[src/rtl/bf_uart_io.sv]
// rtl/bf_uart_io.sv - polled UART bus master serving bfCPU '.' and ',' byte requests
module bf_uart_io #(
    parameter logic [7:0] DIV0_INIT = 8'h02,
    parameter logic [7:0] DIV1_INIT = 8'h03
) (
    input  logic       CLK,
    input  logic       RES,
    input  logic       OUT_REQ,
    input  logic [7:0] OUT_DATA,
    output logic       OUT_ACK,
    input  logic       IN_REQ,
    output logic [7:0] IN_DATA,
    output logic       IN_ACK,
    output logic       INIT_DONE,
    output logic       IO_REQ,
    output logic       IO_WRITE,
    output logic [1:0] IO_ADDR,
    output logic [7:0] IO_WDATA,
    input  logic [7:0] IO_RDATA,
    input  logic       IO_RDY
);

    typedef enum logic [3:0] {
        I0A, I0D, I1A, I1D, IDLE,
        TSA, TSD, TWA, TWD,
        RSA, RSD, RRA, RRD,
        OACK, IACK
    } state_t;

    localparam logic [1:0] ADDR_DATA = 2'b00;
    localparam logic [1:0] ADDR_STAT = 2'b01;
    localparam logic [1:0] ADDR_DIV0 = 2'b10;
    localparam logic [1:0] ADDR_DIV1 = 2'b11;

    state_t     state;
    state_t     nx_state;
    logic [7:0] tx_byte;
    logic       addr_done;
    logic       nx_req;
    logic       nx_write;
    logic [1:0] nx_addr;
    logic [7:0] nx_wdata;

    // Address phase only completes while our registered IO_REQ is actually up;
    // this keeps the first cycle after reset (IO_REQ still 0) from counting.
    assign addr_done = IO_REQ & IO_RDY;

    always_comb begin
        nx_state = state;
        case (state)
            I0A:  if (addr_done) nx_state = I0D;
            I0D:  if (IO_RDY)    nx_state = I1A;
            I1A:  if (addr_done) nx_state = I1D;
            I1D:  if (IO_RDY)    nx_state = IDLE;
            IDLE: begin
                if (OUT_REQ)     nx_state = TSA;
                else if (IN_REQ) nx_state = RSA;
            end
            TSA:  if (addr_done) nx_state = TSD;
            TSD:  if (IO_RDY)    nx_state = IO_RDATA[1] ? TSA : TWA;
            TWA:  if (addr_done) nx_state = TWD;
            TWD:  if (IO_RDY)    nx_state = OACK;
            RSA:  if (addr_done) nx_state = RSD;
            RSD:  if (IO_RDY)    nx_state = IO_RDATA[0] ? RRA : RSA;
            RRA:  if (addr_done) nx_state = RRD;
            RRD:  if (IO_RDY)    nx_state = IACK;
            OACK: nx_state = IDLE;
            IACK: nx_state = IDLE;
            default: nx_state = I0A;
        endcase
    end

    // Bus command decoded from the next state, so each command is registered
    // and held unchanged across its address and data phase pair.
    always_comb begin
        nx_req   = 1'b0;
        nx_write = 1'b0;
        nx_addr  = ADDR_DATA;
        nx_wdata = 8'h00;
        case (nx_state)
            I0A, I0D: begin
                nx_req   = (nx_state == I0A);
                nx_write = 1'b1;
                nx_addr  = ADDR_DIV0;
                nx_wdata = DIV0_INIT;
            end
            I1A, I1D: begin
                nx_req   = (nx_state == I1A);
                nx_write = 1'b1;
                nx_addr  = ADDR_DIV1;
                nx_wdata = DIV1_INIT;
            end
            TSA, TSD, RSA, RSD: begin
                nx_req   = (nx_state == TSA) || (nx_state == RSA);
                nx_addr  = ADDR_STAT;
            end
            TWA, TWD: begin
                nx_req   = (nx_state == TWA);
                nx_write = 1'b1;
                nx_addr  = ADDR_DATA;
                nx_wdata = tx_byte;
            end
            RRA, RRD: begin
                nx_req   = (nx_state == RRA);
                nx_addr  = ADDR_DATA;
            end
            default: begin
                nx_req   = 1'b0;
            end
        endcase
    end

    always_ff @(posedge CLK) begin
        if (RES) begin
            state     <= I0A;
            IO_REQ    <= 1'b0;
            IO_WRITE  <= 1'b0;
            IO_ADDR   <= ADDR_DATA;
            IO_WDATA  <= 8'h00;
            OUT_ACK   <= 1'b0;
            IN_ACK    <= 1'b0;
            IN_DATA   <= 8'h00;
            INIT_DONE <= 1'b0;
            tx_byte   <= 8'h00;
        end else begin
            state    <= nx_state;
            IO_REQ   <= nx_req;
            IO_WRITE <= nx_write;
            IO_ADDR  <= nx_addr;
            IO_WDATA <= nx_wdata;
            OUT_ACK  <= (nx_state == OACK);
            IN_ACK   <= (nx_state == IACK);
            if (nx_state == IDLE)
                INIT_DONE <= 1'b1;
            if (state == IDLE && OUT_REQ)
                tx_byte <= OUT_DATA;
            if (state == RRD && IO_RDY)
                IN_DATA <= IO_RDATA;
        end
    end

endmodule

[config.mk]
export PLATFORM = asap7
export DESIGN_NAME = bf_uart_io
export DESIGN_NICKNAME = d
export VERILOG_FILES = /design/src/rtl/bf_uart_io.sv
export SDC_FILE = /design/constraint.sdc
export NUM_CORES = 1
export LEC_CHECK = 0
export ABC_AREA = 1
export ABC_CLOCK_PERIOD_IN_PS = 480
export BUFFER_PORTS_ARGS = -buffer_cell BUFx2_ASAP7_75t_R
export CAP_MARGIN = 20
export CORE_MARGIN = 1
export CORE_UTILIZATION = 30
export CORNER = TC
export CTS_CLUSTER_DIAMETER = 10
export CTS_CLUSTER_SIZE = 24
export DETAILED_ROUTE_END_ITERATION = 6
export PLACE_DENSITY_LB_ADDON = 0.3
export SLEW_MARGIN = 20
export SYNTH_ARGS = -nofsm -noshare
export SYNTH_HDL_FRONTEND = slang
export SYNTH_SLANG_ARGS = --single-unit
[constraint.sdc]
# times in ps, capacitances in fF
create_clock -name CLK -period 480 [get_ports CLK]
set_input_delay 24 -clock CLK [delete_from_list [all_inputs] [get_ports CLK]]
set_output_delay 24 -clock CLK [all_outputs]
set_load 0.5 [all_outputs]
==> flow_summary.toml, run 1 <==
[outcome]
outcome = "completed"

[clock_tree]
clk_pin_slew_ps = 38
post_cts.repair.setup_buffers = 0
cts_max_path_buffers = 2
clk-insertion-delay-late_ps = 53
root_buffer = "BUFx2_ASAP7_75t_R"
clock_tree.htree_level_count = 2
cts-resized-gates = 0
cts_made_buffers = 5
clkSinkCount = 35
cts_hold_repair.buffers = 11
cts_tree = "built"

[worst_hold_path]
hold_path.startpoint = "IO_RDATA[0]"
holdCritPathClass = "input port to register"

[placed_design]
dp.cells = 330
place.port_buffers = 43
placed_area_sq_um = 33.1
routabilityCongestion = 0.574
post-dp-hpwl_um = 397

[job]
cap_viol_max_count = 0

[sta]
setup_violations = 0
final_max_slew_viol_count = 0
slew-limit-headroom_pct = 48.1
rsz0062_at_grt = "no"
timing.final.crit_share_pct = 80.0
report.final.hold_viol_count = 0
clock.fmax_mhz = 2610
period_minus_slack_ps = 384
timing.clock.skew_ps = 5.26
final.setup.tns_ps = 0
timing_worst_slew_pin_value_ps = 166

[setup_path]
cp_common_cell = "NOR2x2_ASAP7_75t_R"
worstPathMaxFanout = 11
worstPathRequired_ps = 533
setup.worst_path.start_class = "register"
worst_r2r_startpoint = "state[0]"
critPathArrivalTime_ps = 437
crit_path_top_delay_cell = "DFFHQNx1_ASAP7_75t_R"
max_stage_delay_ps = 103
crit_path_start = "state[0]"
timing.critical_path.cells = "NAND2x2, INVx2, NAND3x1, NAND3x1, NOR2x1, NOR2x2, NOR2x2, NOR2x2, NAND2x2, NOR2x2"
crit_path_end_kind = "register"
timing.setup.critical_path_class = "register to register"

[floorplan]
fp-row-count = 36
placeableCoreArea_sq_um = 95.5
initial_core_util_pct = 30.5
die-width_um = 11.9
fp.dieArea_sq_um = 141
die_height_um = 11.9
boundaryPins = 44

[global_routing]
largest_net_degree_at_the_start_of_global_routing = 23
global_route_wire_length_before_repair_um = 808
grt_pass1_vias = 1822
groute.usage.overall_pct = 4.58
grt.overflow.total = 0

[drt]
detail_route.wirelength.m2_um = 204
route.detailed.drc = 0
drt-initial-drc-count = 25
ant_nets = 0
routed_via_density = 5.18
detailroute.wirelength.m4_um = 32
m3_length_um = 228
dr_vias = 1838
routed_wire_length_per_instance_um = 1.39
first_pass_iters = 4
wirelength_um = 495

[final_layout]
area_growth_syn_to_layout_pct = 22.6
multi_input_comb_area_sq_um = 15.5
n_antenna_cell = 0
seq_area_sq_um = 10.2
final_cells = 355
nets = 303
fin_area_sq_um = 35.8
nFillCells = 498
share_of_final_layout_standard_cells_stronger_than_drive_strength_1_pct = 44.9

[yosys]
yosys_register_bits = 35
synth_ff_type = "DFFHQNx1_ASAP7_75t_R"
synthDominantCellAreaShare_pct = 35.0
synth.most_common_cell = "DFFHQNx1_ASAP7_75t_R"
seq_area_frac_synth_pct = 35.0
post_synth.cell_area_avg_sq_um = 0.130
commonest_cells_in_the_synthesized_netlist = "35 x DFFHQNx1_ASAP7_75t_R, 34 x INVx1_ASAP7_75t_R, 30 x NAND2x1_ASAP7_75t_R"
synth.net_count = 246
netlist_area_sq_um = 29.2
async_reset_ff_share_pct = 0
synth_top_cells_by_area = "DFFHQNx1_ASAP7_75t_R 35%, NAND2x1_ASAP7_75t_R 9.0%, NOR2x2_ASAP7_75t_R 7.5%, NOR2x1_ASAP7_75t_R 6.3%, INVx1_ASAP7_75t_R 5.1%"
synth-warning-count = 1
synth_cells = 225
yosys.area.top_type = "DFFHQNx1_ASAP7_75t_R"
synth.distinct_cells = 25

[power]
power_leakage_nw = 32.9
highest_ir_drop_seen_on_vdd_uv = 1360
power-per-cell-area_mw_per_mm2 = 5700
[layout make-up]
type	instances	share of cell area [%]
Multi-Input combinational cell	138	43.5
Sequential cell	35	28.5
Timing Repair Buffer	60	12.2
Tap cell	72	5.87
Clock buffer	8	4.04
Inverter	42	5.83
[per-stage QoR]
| step | setup WS, ps | utilization (%) | power [mW] | hold WS, ps |
|---|---|---|---|---|
| floorplan | 187 | - | 0.109 | 32.2 |
| global placement | 105 | 34.6 | 0.113 | 50.7 |
| detailed placement | 100 | 34.6 | 0.113 | 51.0 |
| CTS | 94.5 | 37.0 | 0.204 | 1.15 |
| global route | 81.8 | 37.4 | 0.208 | 2.28 |
| finish | 96.2 | 37.4 | 0.204 | 5.11 |
[logic make-up (layout without fill, tap and decap cells)]
| logic type | after synthesis | in the layout | synth area share (%) |
|---|---|---|---|
| AND/OR/NAND/NOR | 99 | 99 | 38.4 |
| buffers and inverters | 52 | 110 | 11.7 |
| AO/OA/AOI/OAI | 38 | 38 | 14.3 |
| flip-flops | 35 | 35 | 35.0 |
| XOR/XNOR | 1 | 1 | 0.550 |
[critical path: cells and delay by family (launching register included)]
kind	cells	cell delay, ps
buffers and inverters	1	19
flip-flops	1	103
AND/OR/NAND/NOR	9	257
[layer usage]
| metal | up-vias | part of all wire, % | GRT usage (%) |
|---|---|---|---|
| M7 | - | 0 | 0 |
| M6 | 0 | 0 | 0 |
| M5 | 0 | 5.9 | 1.87 |
| M4 | 30 | 6.5 | 1.92 |
| M3 | 67 | 46 | 8.78 |
| M2 | 941 | 41 | 9.91 |
| M1 | 800 | - | - |
[report_power, final]
group	switching [mW]	internal (mW)	total [mW]	leakage (nW)
clock network	0.0323	0.0605	0.0928	2.08
registers	0.00175	0.0869	0.0887	7.71
logic	0.0124	0.00982	0.0223	23.1
total	0.0465	0.157	0.204	32.9
[path summary, 6_finish.rpt]
path | slack [ps] | cells past startpoint | end
setup / recovery | 96 | 10 | IO_WDATA[3]
hold / removal | 5 | 3 | IN_DATA[0]
setup reg to reg | 96 | 10 | IO_WDATA[3]
hold reg to reg | 57 | 1 | IO_WDATA[4]
[state kept, by name, summed over array words and instances, names as in the netlist]
name,flops
IN_DATA,8
IO_WDATA,8
tx_byte,8
state,4
IO_ADDR,2
INIT_DONE,1
IN_ACK,1
IO_REQ,1
IO_WRITE,1
OUT_ACK,1
[cell usage in the layout, fill, tap and decap left out, drive strengths merged]
master,synthesis,layout
AO21,3,3
NOR2,36,36
AOI21,10,10
OAI21,5,5
NAND2,38,38
AND2,5,5
OA211,8,8
AND3,4,4
INV,42,42
OR3,3,3
NOR3,5,5
NAND3,8,8
XOR2,1,1
OA21,12,12
DFFHQN,35,35
BUF,10,68
No activity file was read; power rests on OpenSTA's default activity.
==> run 2: changes to the inputs <==
--- a/config.mk
+++ b/config.mk
@@ -5,8 +5,8 @@
 export SDC_FILE = /design/constraint.sdc
 export NUM_CORES = 1
 export LEC_CHECK = 0
-export ABC_AREA = 1
-export ABC_CLOCK_PERIOD_IN_PS = 480
+export ABC_AREA = 0
+export ABC_CLOCK_PERIOD_IN_PS = 375
 export BUFFER_PORTS_ARGS = -buffer_cell BUFx2_ASAP7_75t_R
 export CAP_MARGIN = 20
 export CORE_MARGIN = 1
==> constraint.sdc (replaced) <==
# times in ps, capacitances in fF
create_clock -name CLK -period 375 [get_ports CLK]
set_input_delay 18.75 -clock CLK [delete_from_list [all_inputs] [get_ports CLK]]
set_output_delay 18.75 -clock CLK [all_outputs]
set_load 0.5 [all_outputs]
==> run 2 against run 1 <==
  * Count of clock-buffer cells in the layout fell by 2
  * Clock skew barely moved
  * Critical path depth fell by 2
  * Sequential power rose by 93%
  * Critical path type unchanged
  * Design area fell by 10%
  * Worst setup slack got worse by 73 ps
  * Critical endpoint is now IO_WDATA[0]
  * Synthesized cell count fell by 13%
  * Flip-flop and latch count did not move
  * Core utilization rose by 1.8 points
  * Maximum frequency rose by 9.0%
==> flow_summary.toml, run 2 <==
[outcome]
outcome = "completed"

[placed_design]
dp.cells = 304
place.port_buffers = 43
routabilityCongestion = 0.541
post-dp-hpwl_um = 341

[clock_tree]
clock_tree.htree_level_count = 2
cts_tree = "built"
clkSinkCount = 35
cts-resized-gates = 0
post_cts.repair.setup_buffers = 0
clk_pin_slew_ps = 38
clk-insertion-delay-late_ps = 53
root_buffer = "BUFx2_ASAP7_75t_R"
cts_max_path_buffers = 2
cts_made_buffers = 5

[power]
power-per-cell-area_mw_per_mm2 = 15900
power.internal_mw = 0.315
power_leakage_nw = 29.1
highest_ir_drop_seen_on_vdd_uv = 4320
switching_power_mw = 0.196
pwr-share-comb_pct = 54.3
sw_frac_of_total_pct = 38.3
clockPowerShare_pct = 12.1
share_seq_of_total_power_pct = 33.5

[yosys]
seq_area_frac_synth_pct = 39.9
yosys_register_bits = 35
post_synth.cell_area_avg_sq_um = 0.130
yosys.area.top_type = "DFFHQNx1_ASAP7_75t_R"
async_reset_ff_share_pct = 0
synth_cells = 196
synth.net_count = 217
synth_top_cells_by_area = "DFFHQNx1_ASAP7_75t_R 40%, OA211x2_ASAP7_75t_R 10%, NAND2x1_ASAP7_75t_R 7.9%, INVx1_ASAP7_75t_R 5.6%, BUFx6f_ASAP7_75t_R 4.0%"
synth_ff_type = "DFFHQNx1_ASAP7_75t_R"
synth.distinct_cells = 34
commonest_cells_in_the_synthesized_netlist = "35 x DFFHQNx1_ASAP7_75t_R, 33 x INVx1_ASAP7_75t_R, 23 x NAND2x1_ASAP7_75t_R"
synthDominantCellAreaShare_pct = 39.9
synth.most_common_cell = "DFFHQNx1_ASAP7_75t_R"
synth-warning-count = 1
netlist_area_sq_um = 25.6

[floorplan]
die-width_um = 11.2
boundaryPins = 44
die_height_um = 11.2
placeableCoreArea_sq_um = 81.8
fp.dieArea_sq_um = 126
fp-row-count = 33
initial_core_util_pct = 31.2

[sta]
timing.clock.skew_ps = 5.22
timing.final.crit_share_pct = 93.9
final.setup.tns_ps = 0
rsz0062_at_grt = "no"
setup_violations = 0
report.final.hold_viol_count = 0
clock.fmax_mhz = 2840
timing_worst_slew_pin_value_ps = 138
final_max_slew_viol_count = 0
slew-limit-headroom_pct = 57.0
period_minus_slack_ps = 352

[drt]
ant_nets = 0
wirelength_um = 468
routed_via_density = 5.79
routed_wire_length_per_instance_um = 1.41
dr_vias = 1916
route.detailed.drc = 0
first_pass_iters = 2
drt-initial-drc-count = 59

[setup_path]
timing.critical_path.cells = "BUFx3, OR3x1, OA211x2, OA211x2, BUFx3, OR5x2, OA21x2, AOI22x1"
worstPathMaxFanout = 8
timing.setup.critical_path_class = "register to register"
worstPathRequired_ps = 412
critPathArrivalTime_ps = 389
critical_path.n_buffers_inverters = 2
critical_path.top_delay_family = "compound AO/OA/AOI/OAI gates"
max_stage_delay_ps = 84
crit_path_end_kind = "register"
setup.worst_path.start_class = "register"
crit_path_top_delay_cell = "DFFHQNx1_ASAP7_75t_R"

[final_layout]
final_cells = 331
share_of_final_layout_standard_cells_stronger_than_drive_strength_1_pct = 47.9
n_antenna_cell = 0
nets = 285
reg.largest.list = "IN_DATA: 8 flops, IO_WDATA: 8 flops, tx_byte: 8 flops"
finalCoreUtilization_pct = 39.2
most_frequent_cells_in_the_layout = "67 x BUFx2_ASAP7_75t_R, 35 x DFFHQNx1_ASAP7_75t_R, 33 x INVx1_ASAP7_75t_R"
layout.cells.most_common = "BUFx2_ASAP7_75t_R"
area_growth_syn_to_layout_pct = 25.5

[global_routing]
largest_net_degree_at_the_start_of_global_routing = 22
grt_pass1_vias = 1783
groute.usage.overall_pct = 4.72
global_route_wire_length_before_repair_um = 766
grt.overflow.total = 0

[worst_hold_path]
holdCritPathClass = "input port to register"

[job]
cap_viol_max_count = 0
-- run 2: changes by cell type in the layout (fill, tap and decap cells not counted), sizes merged, moves of 5 or more --
cell / before / now
AOI21: 10 / 0
BUF: 68 / 80
INV: 42 / 36
NAND2: 38 / 24
NAND3: 8 / 1
NOR2: 36 / 12
NOR3: 5 / 0
OA21: 12 / 6
OA211: 8 / 22
OR3: 3 / 9
-- run 2: layout make-up --
class / instances / area [sq um]
clock buffers: 6 / 0.481
well taps: 66 / 1.92
inverters: 34 / 1.50
flip-flops and latches: 35 / 10.2
fillers: 411 / 49.7
multi-input cells: 114 / 12.2
clock inverters: 2 / 0.190
repair buffers: 74 / 5.57
-- run 2: what timing repair did --
item                                    in CTS  in global routing
endpoints found under the setup margin       0                  0
hold buffers                                19                  0
hold endpoints to repair                    19                  0
-- run 2: path summary, 6_finish.rpt --
kind	start	endpoint	slack [ps]	cells past startpoint
hold / removal	IO_RDY	OUT_ACK	6	2
setup reg to reg	state[2]	IO_WDATA[0]	23	8
hold reg to reg	tx_byte[1]	IO_WDATA[1]	54	1
setup / recovery	state[2]	IO_WDATA[0]	23	8
-- run 2: routing by layer --
metal  GRT usage, %  vias up  wire [um]
M7                0        -          0
M6                0        0          0
M5             2.14        0         24
M3             8.34      126        203
M2             10.6      974        189
M1                -      791          -
M4             2.16       25         50
-- run 2: stage by stage --
step / setup WS (ps) / instance area, sq um / hold slack, ps / power [mW]
detailed placement: 32.0 / 30.0 / 48.7 / 0.450
global placement: 34.5 / 30.0 / 48.7 / 0.452
global route: 17.6 / 32.1 / 2.96 / 0.531
floorplan: 41.3 / 25.6 / 33.5 / 0.410
finish: 22.8 / 32.1 / 5.84 / 0.511
CTS: 24.5 / 32.1 / 2.74 / 0.513
-- run 2: cells by family (layout without fill, tap and decap cells) --
| kind of cell | Yosys count | in the layout | synth area share, % |
|---|---|---|---|
| compound gates | 43 | 43 | 20.1 |
| simple gates | 68 | 68 | 25.7 |
| xor+xnor | 3 | 3 | 1.94 |
| buf+inv | 47 | 116 | 12.3 |
| flops | 35 | 35 | 39.9 |
-- run 2: power groups by stage --
stage	Sequential [mW]	Clock, mW	Combinational, mW
5_1_grt	0.172	0.0666	0.292
2_1_floorplan	0.171	0	0.239
6_report	0.171	0.0620	0.278
4_1_cts	0.171	0.0637	0.278
3_3_place_gp	0.177	0	0.275
3_5_place_dp	0.177	0	0.273
==> run 3: changes to the inputs <==
--- a/config.mk
+++ b/config.mk
@@ -10,13 +10,12 @@
 export BUFFER_PORTS_ARGS = -buffer_cell BUFx2_ASAP7_75t_R
 export CAP_MARGIN = 20
 export CORE_MARGIN = 1
-export CORE_UTILIZATION = 30
+export CORE_UTILIZATION = 52
 export CORNER = TC
 export CTS_CLUSTER_DIAMETER = 10
 export CTS_CLUSTER_SIZE = 24
 export DETAILED_ROUTE_END_ITERATION = 6
 export PLACE_DENSITY_LB_ADDON = 0.3
-export SLEW_MARGIN = 20
 export SYNTH_ARGS = -nofsm -noshare
 export SYNTH_HDL_FRONTEND = slang
 export SYNTH_SLANG_ARGS = --single-unit
==> run 3 against run 2 <==
  * First-iteration DRC count down 51%
  * Core utilization up 27 points
  * Final cell count down 6.9%
  * Clock skew down 1.5 ps
  * Flip-flop and latch count unchanged
  * Critical path depth up 1
  * Sequential share of layout area up 0.76 points
==> flow_summary.toml, run 3 (synthesized netlist as in run 2, its figures left out) <==
[sta]
report.final.hold_viol_count = 0
slew-limit-headroom_pct = 56.4
period_minus_slack_ps = 344
final.setup.tns_ps = 0
final_max_slew_viol_count = 0
timing.clock.skew_ps = 3.71
setup_violations = 0
rsz0062_at_grt = "no"
clock.fmax_mhz = 2910
timing.final.crit_share_pct = 91.7
timing_worst_slew_pin_value_ps = 140
final_hold_slack_ps = 5.44

[setup_path]
critical_path.n_buffers_inverters = 2
crit_path_top_delay_cell = "DFFHQNx1_ASAP7_75t_R"
critical_path.top_delay_family = "simple AND/OR/NAND/NOR gates"
crit_path_end_kind = "register"
worst_r2r_startpoint = "state[2]"
critPathArrivalTime_ps = 381
timing.critical_path.cells = "BUFx3, AND2x4, OA21x2, OR3x1, OA211x2, BUFx3, OR5x2, OA21x2, AOI22x1"
worst-r2r-cell-count = 9
slack_of_the_worst_reg_to_reg_path_ps = 31
timing.setup.critical_path_class = "register to register"
worstPathRequired_ps = 412
worst_r2r_endpoint = "IO_WDATA[0]"
worstPathMaxFanout = 9
setup.worst_path.start_class = "register"
max_stage_delay_ps = 64

[drt]
routed_wire_length_per_instance_um = 1.43
drt-initial-drc-count = 29
routed_via_density = 5.96
route.detailed.drc = 0
wirelength_um = 441
ant_nets = 0
dr_vias = 1836
first_pass_iters = 2

[power]
power_leakage_nw = 28.8
power-per-cell-area_mw_per_mm2 = 16400
highest_ir_drop_seen_on_vdd_uv = 3960

[worst_hold_path]
whs_path_depth = 3
worst_hold_path.endpoint = "state[0]"
hold_path.startpoint = "RES"
holdCritPathClass = "input port to register"

[clock_tree]
clk_pin_slew_ps = 31
clock_tree.htree_level_count = 2
cts_tree = "built"
clk-insertion-delay-late_ps = 51
root_buffer = "BUFx2_ASAP7_75t_R"
cts_made_buffers = 5
cts_max_path_buffers = 2
clkSinkCount = 35

[floorplan]
die-width_um = 9.01
boundaryPins = 44
placeableCoreArea_sq_um = 47.0
fp.dieArea_sq_um = 81.2
fp-row-count = 25
die_height_um = 9.01
initial_core_util_pct = 54.4

[final_layout]
most_frequent_cells_in_the_layout = "65 x BUFx2_ASAP7_75t_R, 35 x DFFHQNx1_ASAP7_75t_R, 33 x INVx1_ASAP7_75t_R"
nFillCells = 236
share_of_final_layout_standard_cells_stronger_than_drive_strength_1_pct = 46.5
nets = 280
area_growth_syn_to_layout_pct = 22.6
layout.cells.most_common = "BUFx2_ASAP7_75t_R"
reg.largest.list = "IN_DATA: 8 flops, IO_WDATA: 8 flops, tx_byte: 8 flops"
seq_area_sq_um = 10.2
n_antenna_cell = 0
multi_input_comb_area_sq_um = 12.2

[outcome]
outcome = "completed"

[global_routing]
grt.overflow.total = 0
groute.usage.overall_pct = 7.30
grt_pass1_vias = 1752
global_route_wire_length_before_repair_um = 741
largest_net_degree_at_the_start_of_global_routing = 22

[placed_design]
place.port_buffers = 43
routabilityCongestion = 0.505
post-dp-hpwl_um = 316

[job]
cap_viol_max_count = 0
-- run 3: cell types whose count changed in the layout (fill, tap and decap cells not counted), sizes merged --
cell | before | now
BUF | 80 | 75
INV | 36 | 34
-- run 3: final cells by class --
type | count | area share [%]
clock buffer | 6 | 2.56
sequential | 35 | 32.6
multi-input combinational | 114 | 38.9
tap | 50 | 4.65
timing repair buffer | 69 | 16.5
inverter | 34 | 4.79
-- run 3: routing by layer --
| metal | part of all wire (%) | routed length [um] | global-route usage (%) |
|---|---|---|---|
| M7 | 0 | 0 | 0 |
| M6 | 0 | 0 | 0 |
| M5 | 4.5 | 20 | 2.94 |
| M4 | 12 | 53 | 4.01 |
| M3 | 46 | 201 | 13.8 |
| M2 | 38 | 166 | 15.2 |
-- run 3: how the worst max path moves through the flow --
stage                  start           to  slack [ps]  depth (start not counted)
floorplan           state[2]  IO_WDATA[1]          41                          9
global placement    state[2]  IO_WDATA[0]          40                          9
detailed placement  state[2]  IO_WDATA[0]          39                          8
CTS                 state[2]  IO_WDATA[0]          32                          8
global route        state[2]  IO_WDATA[0]          22                          8
finish              state[2]  IO_WDATA[0]          31                          9
-- run 3: repair_timing --
| action | CTS | global route |
|---|---|---|
| endpoints found under the hold margin | 19 | 0 |
| endpoints found under the setup margin | 0 | 0 |
| setup buffers | 0 | 0 |
| resized for setup | 0 | 0 |
| hold buffers | 17 | 0 |
-- run 3: stage by stage --
step | total power, mW | utilization (%) | worst slack (ps) | std cells | area [sq um]
3_3_place_gp | 0.440 | 62.3 | 40.5 | 285 | 29.3
4_1_cts | 0.515 | 66.6 | 32.3 | 308 | 31.3
5_1_grt | 0.533 | 66.6 | 21.7 | 308 | 31.3
3_5_place_dp | 0.440 | 62.3 | 38.6 | 285 | 29.3
2_1_floorplan | 0.410 | - | 41.3 | 196 | 25.6
6_report | 0.514 | 66.6 | 31.1 | 308 | 31.3
-- run 3: tightest hold or removal path, delay by kind of cell --
kind / cells / cell delay [ps]
buffers and inverters: 2 / 40
and+or+nand+nor: 1 / 15
-- run 3: power by group --
part | switching, mW | internal (mW) | total [mW]
Sequential | 0.0161 | 0.152 | 0.168
Combinational | 0.136 | 0.135 | 0.271
Clock | 0.0350 | 0.0401 | 0.0751
